## src/rtl/keypad_pkg.sv

```systemverilog
// ============================================================================
// keypad_pkg : shared types and key map for the 4x4 matrix keypad scanner
// Revision   : 1.0
// ============================================================================
`default_nettype none

package keypad_pkg;

    localparam int NUM_COLS = 4;

    typedef enum logic [1:0] {
        ST_IDLE     = 2'd0,
        ST_DEBOUNCE = 2'd1,
        ST_PRESSED  = 2'd2,
        ST_RELEASE  = 2'd3
    } state_e;

    // Entry {row,col} lives at bits [4*{row,col} +: 4]; row 0 reads 1,2,3,A from col 0.
    localparam logic [63:0] KEY_MAP = 64'hDEF0_C987_B654_A321;

    function automatic logic [3:0] key_lookup(input logic [3:0] rc);
        return KEY_MAP[{rc, 2'b00} +: 4];
    endfunction

endpackage

`default_nettype wire

```

## src/rtl/sync2.sv

```systemverilog
// ============================================================================
// sync2    : two-flop synchronizer for asynchronous level inputs
// Revision : 1.0
// ============================================================================
`default_nettype none

module sync2 #(
    parameter int               WIDTH     = 1,
    parameter logic [WIDTH-1:0] RESET_VAL = '0
) (
    input  logic             clk,
    input  logic             rst_n,
    input  logic [WIDTH-1:0] d_i,
    output logic [WIDTH-1:0] q_o
);

    logic [WIDTH-1:0] meta_q;
    logic [WIDTH-1:0] sync_q;

    always_ff @(posedge clk or negedge rst_n) begin
        if (!rst_n) begin
            meta_q <= RESET_VAL;
            sync_q <= RESET_VAL;
        end else begin
            meta_q <= d_i;
            sync_q <= meta_q;
        end
    end

    assign q_o = sync_q;

endmodule

`default_nettype wire

```

## src/rtl/keypad_scanner.sv

```systemverilog
// ============================================================================
// keypad_scanner : column-scanned 4x4 keypad reader with whole-scan debounce
// Revision       : 1.0
// ============================================================================
`default_nettype none

module keypad_scanner
    import keypad_pkg::*;
#(
    parameter int SCAN_DIV       = 50000,
    parameter int DEBOUNCE_SCANS = 8
) (
    input  logic       clk,
    input  logic       rst_n,
    input  logic [3:0] row,
    output logic [3:0] col,
    output logic [3:0] key_code,
    output logic       key_valid,
    output logic       key_held
);

    localparam int PW = $clog2(SCAN_DIV);
    localparam int CW = $clog2(DEBOUNCE_SCANS + 1);
    localparam logic [PW-1:0] c_PHASE_LAST = PW'(SCAN_DIV - 1);
    localparam logic [CW-1:0] c_CNT_DONE   = CW'(DEBOUNCE_SCANS);
    localparam logic [CW-1:0] c_CNT_ONE    = CW'(1);
    localparam logic [1:0]    c_LAST_COL   = 2'(NUM_COLS - 1);

    logic [3:0]    row_sync;
    logic [PW-1:0] phase_q;
    logic [1:0]    col_idx_q;
    logic [15:0]   image_q;
    logic          sample;
    logic          eos;

    sync2 #(
        .WIDTH     (4),
        .RESET_VAL (4'hF)
    ) u_row_sync (
        .clk   (clk),
        .rst_n (rst_n),
        .d_i   (row),
        .q_o   (row_sync)
    );

    assign sample = (phase_q == c_PHASE_LAST);
    assign eos    = sample && (col_idx_q == c_LAST_COL);
    assign col    = ~(4'b0001 << col_idx_q);

    // Image holds pressed (active-high) bits: bit 4*col + row.
    always_ff @(posedge clk or negedge rst_n) begin
        if (!rst_n) begin
            phase_q   <= '0;
            col_idx_q <= '0;
            image_q   <= '0;
        end else if (sample) begin
            phase_q                        <= '0;
            col_idx_q                      <= col_idx_q + 2'd1;
            image_q[{col_idx_q, 2'b00} +: 4] <= ~row_sync;
        end else begin
            phase_q <= phase_q + PW'(1);
        end
    end

    // Classification sees the column being sampled this cycle, not the stale nibble.
    logic [15:0] scan_img;
    logic [4:0]  hits;
    logic [3:0]  hit_rc;
    logic        cls_none;
    logic        cls_one;

    always_comb begin
        scan_img                          = image_q;
        scan_img[{col_idx_q, 2'b00} +: 4] = ~row_sync;
        hits                              = '0;
        hit_rc                            = '0;
        for (int i = 0; i < 16; i++) begin
            if (scan_img[i]) begin
                hits   = hits + 5'd1;
                hit_rc = {i[1:0], i[3:2]};
            end
        end
    end

    assign cls_none = (hits == 5'd0);
    assign cls_one  = (hits == 5'd1);

    state_e        state_q, state_d;
    logic [CW-1:0] cnt_q, cnt_d, cnt_inc;
    logic [3:0]    cand_q, cand_d;
    logic [3:0]    code_q, code_d;
    logic          valid_q, valid_d;

    always_ff @(posedge clk or negedge rst_n) begin
        if (!rst_n) begin
            state_q <= ST_IDLE;
            cnt_q   <= '0;
            cand_q  <= '0;
            code_q  <= '0;
            valid_q <= 1'b0;
        end else begin
            state_q <= state_d;
            cnt_q   <= cnt_d;
            cand_q  <= cand_d;
            code_q  <= code_d;
            valid_q <= valid_d;
        end
    end

    always_comb begin
        state_d = state_q;
        cnt_d   = cnt_q;
        cand_d  = cand_q;
        code_d  = code_q;
        valid_d = 1'b0;
        cnt_inc = (cnt_q == c_CNT_DONE) ? cnt_q : cnt_q + CW'(1);
        if (eos) begin
            case (state_q)
                ST_IDLE: begin
                    if (cls_one) begin
                        cand_d = hit_rc;
                        if (c_CNT_ONE == c_CNT_DONE) begin
                            state_d = ST_PRESSED;
                            valid_d = 1'b1;
                            code_d  = key_lookup(hit_rc);
                            cnt_d   = '0;
                        end else begin
                            state_d = ST_DEBOUNCE;
                            cnt_d   = c_CNT_ONE;
                        end
                    end
                end
                ST_DEBOUNCE: begin
                    if (!cls_one) begin
                        state_d = ST_IDLE;
                        cnt_d   = '0;
                    end else if (hit_rc != cand_q) begin
                        cand_d = hit_rc;
                        cnt_d  = c_CNT_ONE;
                    end else if (cnt_inc == c_CNT_DONE) begin
                        state_d = ST_PRESSED;
                        valid_d = 1'b1;
                        code_d  = key_lookup(cand_q);
                        cnt_d   = '0;
                    end else begin
                        cnt_d = cnt_inc;
                    end
                end
                ST_PRESSED: begin
                    if (cls_none) begin
                        if (c_CNT_ONE == c_CNT_DONE) begin
                            state_d = ST_IDLE;
                            cnt_d   = '0;
                        end else begin
                            state_d = ST_RELEASE;
                            cnt_d   = c_CNT_ONE;
                        end
                    end
                end
                ST_RELEASE: begin
                    if (!cls_none) begin
                        state_d = ST_PRESSED;
                        cnt_d   = '0;
                    end else if (cnt_inc == c_CNT_DONE) begin
                        state_d = ST_IDLE;
                        cnt_d   = '0;
                    end else begin
                        cnt_d = cnt_inc;
                    end
                end
                default: begin
                    state_d = ST_IDLE;
                    cnt_d   = '0;
                end
            endcase
        end
    end

    assign key_code  = code_q;
    assign key_valid = valid_q;
    assign key_held  = (state_q == ST_PRESSED) || (state_q == ST_RELEASE);

endmodule

`default_nettype wire

```

## config.mk

```make
export PLATFORM = asap7
export DESIGN_NAME = keypad_scanner
export DESIGN_NICKNAME = d
export VERILOG_FILES = /design/src/rtl/keypad_pkg.sv /design/src/rtl/sync2.sv /design/src/rtl/keypad_scanner.sv
export SDC_FILE = /design/constraint.sdc
export NUM_CORES = 1
export LEC_CHECK = 0
export ABC_AREA = 0
export CELL_PAD_IN_SITES_DETAIL_PLACEMENT = 1
export CELL_PAD_IN_SITES_GLOBAL_PLACEMENT = 1
export CORE_UTILIZATION = 50
export CORNER = WC
export CTS_CLUSTER_SIZE = 16
export DETAILED_ROUTE_END_ITERATION = 8
export DONT_BUFFER_PORTS = 1
export GPL_TIMING_DRIVEN = 1
export HOLD_SLACK_MARGIN = 12.0
export PLACE_DENSITY = 0.9
export SLEW_MARGIN = 40
export SYNTH_ARGS = -nofsm -noshare
export SYNTH_HDL_FRONTEND = slang
export SYNTH_HIERARCHICAL = 1
export SYNTH_MINIMUM_KEEP_SIZE = 0
export SYNTH_SLANG_ARGS = --single-unit
```

## constraint.sdc

```tcl
# times in ps, capacitances in fF
create_clock -name clk -period 1210 [get_ports clk]
set_input_delay 242 -clock clk [delete_from_list [all_inputs] [get_ports clk]]
set_output_delay 242 -clock clk [all_outputs]
set_load 10 [all_outputs]
```

==> results of run 1 <==
-- logic make-up after synthesis --
group | share of synthesized area
and+or+nand+nor | 0.321
AOI/OAI and AO/OA | 0.282
buffers and inverters | 0.0755
DFF | 0.263
xor gates and xnor gates | 0.0528
adders and majority gates | 0.00478
other | 0.00106
-- layer usage --
layer,share of wire,vias up
M2,0.33,3683
M5,0.0052,0
M7,0,-
M4,0.097,18
M6,0,0
M1,-,2439
M3,0.57,419
-- worst max-delay path, cell delays in order (launching register included) --
cell,delay [ps]
DFFASRHQNx1,106
BUFx3,69
AND3x1,63
AO21x1,77
AND3x1,65
OA211x2,106
AO211x2,72
AND5x1,69
AND3x1,72
AO21x1,39
AND4x1,59
OAI21x1,30
XOR2x2,47
OR4x1,78
OR4x1,96
NOR2x1,48
OA21x2,44
-- worst min path at each step --
| stage | start | to | slack (ps) | depth (start not counted) |
|---|---|---|---|---|
| after detailed placement | u_row_sync/meta_q[1] | u_row_sync/q_o[1] | 75 | 1 |
| after floorplan | u_row_sync/meta_q[0] | u_row_sync/q_o[0] | 74 | 1 |
| final | u_row_sync/meta_q[1] | u_row_sync/q_o[1] | 75 | 1 |
| after CTS | u_row_sync/meta_q[1] | u_row_sync/q_o[1] | 75 | 1 |
| after global placement | u_row_sync/meta_q[3] | u_row_sync/q_o[3] | 75 | 1 |
| after global routing | u_row_sync/meta_q[1] | u_row_sync/q_o[1] | 76 | 1 |
-- metrics by stage --
stage / util / power (W) / setup WS (ps) / instances
final: 0.535 / 0.0000805 / 34.5 / 783
after global placement: 0.520 / 0.0000430 / 53.1 / 763
after global routing: 0.535 / 0.0000829 / 4.61 / 783
after CTS: 0.534 / 0.0000807 / 9.93 / 783
after floorplan: - / 0.0000427 / 139 / 705
after detailed placement: 0.522 / 0.0000433 / 14.2 / 767
-- synthesized netlist by cell type, drive strengths merged (20+ instances only) --
| cell | number |
|---|---|
| OA211 | 23 |
| INV | 48 |
| OR5 | 23 |
| NAND2 | 42 |
| OR3 | 55 |
| DFFASRHQN | 57 |
| BUF | 47 |
| OA21 | 39 |
| OR4 | 31 |
| NOR2 | 20 |
| AND2 | 25 |
| AND3 | 35 |
| AO21 | 36 |
-- timing repair --
item	in CTS	in global routing
endpoints found under the setup margin	0	14
gates resized for setup	0	2
setup buffers	0	0
-- state kept, by name, indices dropped and copies added, names as in the netlist --
register / flops
col_idx_q: 2
key_valid: 1
u_row_sync/q_o: 4
cand_q: 4
phase_q: 16
u_row_sync/meta_q: 4
key_code: 4
state_q: 2
cnt_q: 4
image_q: 16
-- cell type report --
type,instances,share of cell area
clock buffer,12,0.0173
clock inverter,4,0.00453
inverter,48,0.0272
multi-input combinational,496,0.627
sequential,57,0.249
tap,94,0.0316
tie,57,0.0287
timing repair buffer,15,0.0144
-- cell usage in the layout (no fill, tap or decap), types with 11 or more instances in the layout --
master        n
DFFASRHQNx1  57
TIEHIx1      57
OR3x1        54
NAND2x1      41
OA21x2       39
INVx1        38
AO21x1       36
AND3x1       35
OR4x1        31
AND2x2       25
OA211x2      23
OR5x1        23
NOR2x1       20
OR2x2        18
XNOR2x2      18
AOI21x1      18
OAI21x1      17
AO221x1      17
AND4x1       12
BUFx2        12
AOI211x1     11
-- power breakdown --
part | switching [W] | leakage (nW) | internal (W)
logic | 0.00000968 | 878 | 0.00000597
clock network | 0.0000180 | 33.4 | 0.0000196
registers | 0.000000240 | 112 | 0.0000260
total | 0.0000279 | 1020 | 0.0000516
==> flow_summary.toml, run 1 <==
[detailed_routing]
antenna_left = 0
drc_errors = 0
vias_per_cell = 8.38
wirelength_mm = 1.91
drt-wirelength-per-cell_um = 2.43
first_pass_iters = 4
drt_iter0_markers = 220
wl_m4_um = 185
num_vias = 6559
routed-wl-m3_mm = 1.09
drt-m2-wl_um = 624

[synth]
ys.flop_type = "DFFASRHQNx1"
post_synth.cell_area_avg_um2 = 0.127
synthCells = 650
yosysSeqAreaShare = 0.263
syn-cell-area_um2 = 82.3
synth_cell_types = 39
netlist.area_leader.share = 0.263
synth_top_area_cell = "DFFASRHQNx1"
ys_seq_elements = 57
async_reset_ff_frac = 1.00
synthTopCellsByArea = "DFFASRHQNx1 26%, OR3x1 5.8%, OA21x2 4.8%"
yosys_warnings = 33

[place]
placed_area_um2 = 84.9
post-dp-hpwl_mm = 1.43
port_buffers = 0
gp_congestion = 0.575

[critical_path]
startpoint_type = "flop"
crit_required_ps = 1272
cp_max_fo = 28
startpoint = "col_idx_q[0]"
crit_end = "key_code[1]"
rr_startpoint = "col_idx_q[0]"
worstPathArrival_ps = 1237
r2r_slack_ps = 34
r2r_cells = 16
critical_path.endpoint_type = "flop"
r2r_end = "key_code[1]"
crit_type = "flop to flop"

[grt]
gr-usage-all-layers = 0.103
grt_max_degree = 58
m4_usage = 0.0210
grt_use_m3 = 0.238
use_m2 = 0.223
grt_pass1_wl_mm = 3.05
grt_pass1_vias = 6058
grt.busiest_layer = "M3"
grt.overflow.total = 0

[power_and_ir_drop]
powerDensity_nw_per_um2 = 927
irDropWorstVdd_uv = 623
leakage_nw = 1020

[sta]
setup_tns_ps = 0
timing.fmax_mhz = 851
setup_viol = 0
fin_hold_ws_ps = 74.7
drv_slew = 0
rsz0062_at_grt = "no"
clock_skew_ps = 6.96
worst_pin_slew_ps = 175
hold_viol = 0
relSlewSlack = 0.453
min_period_ps = 1176
fin_crit_sh = 0.972

[final_layout]
drive_above_1_share = 0.277
multi_input_area_um2 = 54.5
nNetsFinal = 690
finalInstanceArea_um2 = 86.8
syn_to_final_growth_pct = 5.49
num_antenna_cells = 0
regArea_um2 = 21.6
fillers = 1157

[flow_run]
drv_cap = 0

[worst_hold_path]
hp-class = "flop to flop"

[clock_network]
htree_levels = 3
cts_buffers = 9
cts_tree = "built"
path_clk_slew_ps = 33
clock-sinks = 57
insertion_delay_ps = 91
cts-root-buf = "BUFx4"
cts_buffer_depth = 2
holdBufCountCts = 0

[die]
core_region_area_um2 = 162
die_h_um = 14.8
rows = 47
die_w_um = 14.8
initial_utilization = 0.507
dieArea_um2 = 220
boundaryPins = 16

[status]
status = "finished clean"
Power figures use the tool's default switching activity.
==> run 2, diff against run 1 <==
- BUFFER_PORTS_ARGS: unset -> -buffer_cell BUFx2_ASAP7_75t_R
- DONT_BUFFER_PORTS: 1 -> unset
- PLACE_DENSITY: 0.9 -> 0.92
- clock period: 1210 -> 1429 ps (I/O delays scaled with it)
==> run 2 against run 1 <==
  * Die area unchanged
  * Design area up 1.9%
  * Count of clock-buffer cells in the layout increased by 1
  * Utilization up 1.0 points
  * Sequential share of layout area down 0.46 points
  * Worst hold slack worse by 3.1 ps
  * Power decreased by 13%
  * Clock power down 15%
  * Critical path depth down 1
  * Global-route usage is essentially flat
  * Wire length fell by 0.52%
  * Critical path type unchanged
==> flow_summary.toml, run 2 (synthesis gave the netlist of run 1 again) <==
[sta]
relSlewSlack = 0.469
worst_pin_slew_ps = 170
fin_crit_sh = 0.872
clock_skew_ps = 6.21
min_period_ps = 1246
rsz0062_at_grt = "no"
setup_slack_ps = 183
timing.fmax_mhz = 803
setup_viol = 0
hold_viol = 0
setup_tns_ps = 0
drv_slew = 0

[clock_network]
cts-root-buf = "BUFx4"
cts_setup_buffers = 0
clock-sinks = 57
htree_levels = 3
cts_tree = "built"
post_cts_resize_count = 0
insertion_delay_ps = 93
cts_buffers = 9
cts_buffer_depth = 2
path_clk_slew_ps = 31
holdBufCountCts = 0

[place]
port_buffers = 15
placed_area_um2 = 86.2
place_ws_ps = 202
gp_congestion = 0.605
post-dp-hpwl_mm = 1.44

[final_layout]
most-common-layout-cells = "57 x DFFASRHQNx1, 57 x TIEHIx1, 55 x OR3x1"
syn_to_final_growth_pct = 7.49
num_antenna_cells = 0
drive_above_1_share = 0.293
reg_top3 = "image_q: 16 flops, phase_q: 16 flops"
finalInstanceArea_um2 = 88.5
nNetsFinal = 708

[die]
die_h_um = 14.8
rows = 47
die_w_um = 14.8
core_region_area_um2 = 162
boundaryPins = 16
dieArea_um2 = 220
initial_utilization = 0.507

[worst_hold_path]
hp-class = "flop to flop"

[grt]
grt.overflow.total = 0
grt_max_degree = 37
gr-usage-all-layers = 0.103
grt_pass1_wl_mm = 3.03
grt_pass1_vias = 6256

[critical_path]
startpoint_type = "flop"
crit_type = "flop to flop"
cp_max_fo = 28
crit_required_ps = 1494
critical_path.endpoint_type = "flop"
worstPathArrival_ps = 1310

[flow_run]
drv_cap = 0

[detailed_routing]
wirelength_mm = 1.90
first_pass_iters = 5
num_vias = 6679
drt_iter0_markers = 217
drc_errors = 0
drt-wirelength-per-cell_um = 2.37
vias_per_cell = 8.34
antenna_left = 0

[power_and_ir_drop]
powerDensity_nw_per_um2 = 790
irDropWorstVdd_uv = 351
leakage_nw = 1060

[status]
status = "finished clean"
[run 2: cell count changes in the layout (fill, tap and decap cells not counted), sizes merged]
cell,previous run,this run
BUF,27,46
INV,52,51
[run 2: routing by layer]
layer | vias up | track usage | wire, um
M2 | 3744 | 0.211 | 623
M3 | 423 | 0.243 | 1080
M6 | 0 | 0 | 0
M7 | - | 0 | 0
M4 | 37 | 0.0215 | 164
M1 | 2475 | - | -
M5 | 0 | 0.0163 | 26
[run 2: stage by stage]
step	instances	util	hold WS, ps	power (W)
after floorplan	705	-	74.3	0.0000363
after global placement	773	0.524	74.5	0.0000375
after detailed placement	783	0.531	75.1	0.0000380
after CTS	799	0.542	72.5	0.0000695
after global routing	801	0.545	73.1	0.0000720
final	801	0.545	71.6	0.0000699
[run 2: layout make-up]
cell class                 count  area, um^2
inverter                      48        2.36
tie                           57        2.49
timing repair buffer          33        2.97
fill                        1139        73.9
multi-input combinational    496        54.4
tap                           94        2.74
clock buffer                  13        1.65
clock inverter                 3       0.248
sequential                    57        21.6
[run 2: worst paths after layout]
path,cells past startpoint,endpoint,slack (ps),from
max,15,cand_q[2],183,col_idx_q[1]
min,1,u_row_sync/q_o[3],72,u_row_sync/meta_q[3]
max reg2reg,15,cand_q[2],183,col_idx_q[1]
min reg2reg,1,u_row_sync/q_o[3],72,u_row_sync/meta_q[3]
max in group asynchronous,4,image_q[14],1035,rst_n
min in group asynchronous,1,phase_q[0],197,rst_n
[run 2: critical path, stage by stage (launching register included)]
cell,delay [ps]
DFFASRHQNx1,148
NAND2x1,113
AO21x1,105
AND3x1,68
OA211x2,105
AO211x2,72
AND5x1,66
AND3x1,71
AO21x1,43
AND4x1,59
OAI21x1,31
XOR2x2,48
OR4x1,79
OR3x1,98
NOR2x1,56
OA21x2,47
[run 2: report_power, final]
group | internal [W] | switching (W) | leakage [nW]
Sequential | 0.0000221 | 0.000000202 | 112
Combinational | 0.00000560 | 0.00000901 | 917
Clock | 0.0000174 | 0.0000146 | 32.9
Total | 0.0000450 | 0.0000238 | 1060
==> run 3, diff against run 2 <==
- ABC_AREA: 0 -> 1
- PLACE_DENSITY: 0.92 -> unset
- PLACE_DENSITY_LB_ADDON: unset -> 0.2
==> run 3 against run 2 <==
  * Power fell by 3.2%
  * Register-to-register slack worse by 26 ps
  * Utilization rose by 0.80 points
  * Global-route usage is 1.5 points lower
  * Largest cell class unchanged
  * Sequential power barely moved
  * Synthesized area decreased by 8.2%
  * Critical path type unchanged
  * Via count down 24%
  * Worst hold slack improved by 3.3 ps
  * Combinational power is essentially flat
  * Sequential share of layout area grew 1.8 points
  * Synthesized cell count fell by 7.5%
  * Die area is 7.1% lower
==> flow_summary.toml, run 3 <==
[critical_path]
crit_type = "flop to flop"
critPathSlowestCell = "DFFASRHQNx1"
crit_buf_inv = 1
crit_chain = "BUFx2 > NAND3x2 > NAND2x2 > OAI21x1 > NOR2x1 > OAI21x1 > AOI21x1 > OAI21x1 > AOI21x1 > OAI21x1 > AOI21x1 > OAI21x1 > AOI21x1 > OAI21x1 > AOI21x1 > OAI21x1 > AOI21x1 > OAI21x1 > AND2x4 > NAND2x1 > AOI21x1 > AND3x1 > NOR2x1 > AO21x2"
r2r_slack_ps = 157
startpoint_type = "flop"
worstPathArrival_ps = 1356
r2r_end = "cand_q[0]"
cp_max_fo = 9
critical_path.endpoint_type = "flop"
cp_common_cell = "OAI21x1"
slowest_delay_ps = 142
path_delay_family = "compound AO/OA/AOI/OAI gates"
r2r_cells = 24
crit_required_ps = 1513
rr_startpoint = "col_idx_q[1]"

[final_layout]
nNetsFinal = 675
syn_to_final_growth_pct = 8.91
reg_top3 = "image_q: 16 flops, phase_q: 16 flops"
final_common_cell = "INVx1"
drive_above_1_share = 0.214
num_antenna_cells = 0
most-common-layout-cells = "77 x INVx1, 73 x OAI21x1, 68 x AOI21x1"

[grt]
grt.overflow.total = 0
grt_max_degree = 34
gr-usage-all-layers = 0.0879
grt_pass1_vias = 5028
grt_pass1_wl_mm = 2.39

[clock_network]
clock-sinks = 57
htree_levels = 3
path_clk_slew_ps = 32
post_cts_resize_count = 0
cts_tree = "built"
cts_setup_buffers = 0
insertion_delay_ps = 92
cts-root-buf = "BUFx4"
cts_buffers = 9
holdBufCountCts = 0
cts_buffer_depth = 2

[worst_hold_path]
holdPathStages = 1
worst_hold_startpoint = "u_row_sync/meta_q[0]"
hp-class = "flop to flop"
hold-path-endpoint = "u_row_sync/q_o[0]"

[synth]
yosys_warnings = 33
netlist.area_leader.share = 0.286
async_reset_ff_frac = 1.00
synth_top_area_cell = "DFFASRHQNx1"
synthTopCellsByArea = "DFFASRHQNx1 29%, OAI21x1 11%, AOI21x1 10%"
ys_seq_elements = 57
ys.flop_type = "DFFASRHQNx1"
post_synth.cell_area_avg_um2 = 0.126
synthCells = 601
yosysSeqAreaShare = 0.286
syn-cell-area_um2 = 75.6
synth_cell_types = 37
synth_top_cells_by_count = "77 x INVx1, 73 x OAI21x1, 68 x AOI21x1, 67 x NOR2x1, 57 x DFFASRHQNx1"
yosysMostFrequentCell = "INVx1"

[sta]
worst_pin_slew_ps = 168
fin_hold_ws_ps = 74.9
hold_viol = 0
setup_viol = 0
rsz0062_at_grt = "no"
min_period_ps = 1272
relSlewSlack = 0.475
drv_slew = 0
clock_skew_ps = 6.04
fin_crit_sh = 0.890
timing.fmax_mhz = 786
setup_tns_ps = 0

[detailed_routing]
vias_per_cell = 6.63
antenna_left = 0
num_vias = 5062
first_pass_iters = 3
drc_errors = 0
wirelength_mm = 1.38
drt-wirelength-per-cell_um = 1.81
drt_iter0_markers = 68

[die]
boundaryPins = 16
core_region_area_um2 = 149
dieArea_um2 = 204
rows = 45
die_h_um = 14.3
die_w_um = 14.3
initial_utilization = 0.507

[place]
gp_congestion = 0.559
post-dp-hpwl_mm = 1.15
port_buffers = 15

[status]
status = "finished clean"

[flow_run]
drv_cap = 0

[power_and_ir_drop]
leakage_nw = 921
powerDensity_nw_per_um2 = 822
irDropWorstVdd_uv = 437
-- run 3: cell count changes after synthesis, sizes merged, moves of 21 or more --
cell,delta
BUF,-27
OR4,-28
OR5,-22
AOI21,+50
OA211,-21
INV,+43
OAI21,+56
OR3,-49
NOR2,+48
-- run 3: power breakdown --
| part | total (W) | internal, W | leakage [nW] | switching [W] |
|---|---|---|---|---|
| logic | 0.0000155 | 0.00000529 | 779 | 0.00000942 |
| clock network | 0.0000298 | 0.0000148 | 30.4 | 0.0000150 |
| registers | 0.0000224 | 0.0000221 | 112 | 0.000000198 |
-- run 3: kinds of logic after synthesis --
kind of cell,count (synthesis),synth area share
fa+ha+maj,1,0.00174
xor+xnor,27,0.0573
compound gates,206,0.301
simple gates,197,0.270
flops,57,0.286
other cells,2,0.00116
buf+inv,111,0.0837
-- run 3: worst register-to-register path, stage delays in order, from the launching register on --
cell and delay [ps]:
DFFASRHQNx1 142, BUFx2 90, NAND3x2 54, NAND2x2 31
OAI21x1 34, NOR2x1 34, OAI21x1 37, AOI21x1 43
OAI21x1 41, AOI21x1 31, OAI21x1 56, AOI21x1 42
OAI21x1 54, AOI21x1 40, OAI21x1 62, AOI21x1 45
OAI21x1 66, AOI21x1 41, OAI21x1 43, AND2x4 38
NAND2x1 18, AOI21x1 52, AND3x1 94, NOR2x1 34
AO21x2 43
-- run 3: cell type report --
type                    instances  area, um^2
clock buffers                  11        1.33
clock inverters                 5       0.437
fillers                      1077        66.6
inverters                      91        4.36
multi-input cells             431        47.6
flip-flops and latches         57        21.6
well taps                      90        2.62
tie cells                      57        2.49
repair buffers                 22        1.91
-- run 3: worst max path at each step --
stage | cells after the start | startpoint | to
finish | 24 | col_idx_q[1] | cand_q[0]
global route | 24 | col_idx_q[1] | cand_q[0]
CTS | 24 | col_idx_q[1] | cand_q[0]
detailed placement | 24 | col_idx_q[1] | cand_q[0]
global placement | 23 | col_idx_q[1] | cand_q[2]
floorplan | 24 | col_idx_q[0] | key_valid
-- run 3: stage by stage --
step / util / instances / cell area (um^2) / power (W) / setup slack (ps)
after floorplan: - / 656 / 78.0 / 0.0000363 / 304
after global placement: 0.537 / 744 / 80.0 / 0.0000380 / 182
after detailed placement: 0.537 / 744 / 80.0 / 0.0000383 / 160
after CTS: 0.549 / 760 / 81.7 / 0.0000680 / 152
after global routing: 0.553 / 764 / 82.3 / 0.0000703 / 82.7
final: 0.553 / 764 / 82.3 / 0.0000677 / 157
-- run 3: metal layers --
metal,routed length [um],track usage,share of wire
M2,531,0.188,0.38
M6,0,0,0
M5,13,0.0155,0.0094
M3,780,0.197,0.56
M7,0,0,0
M4,57,0.0208,0.041
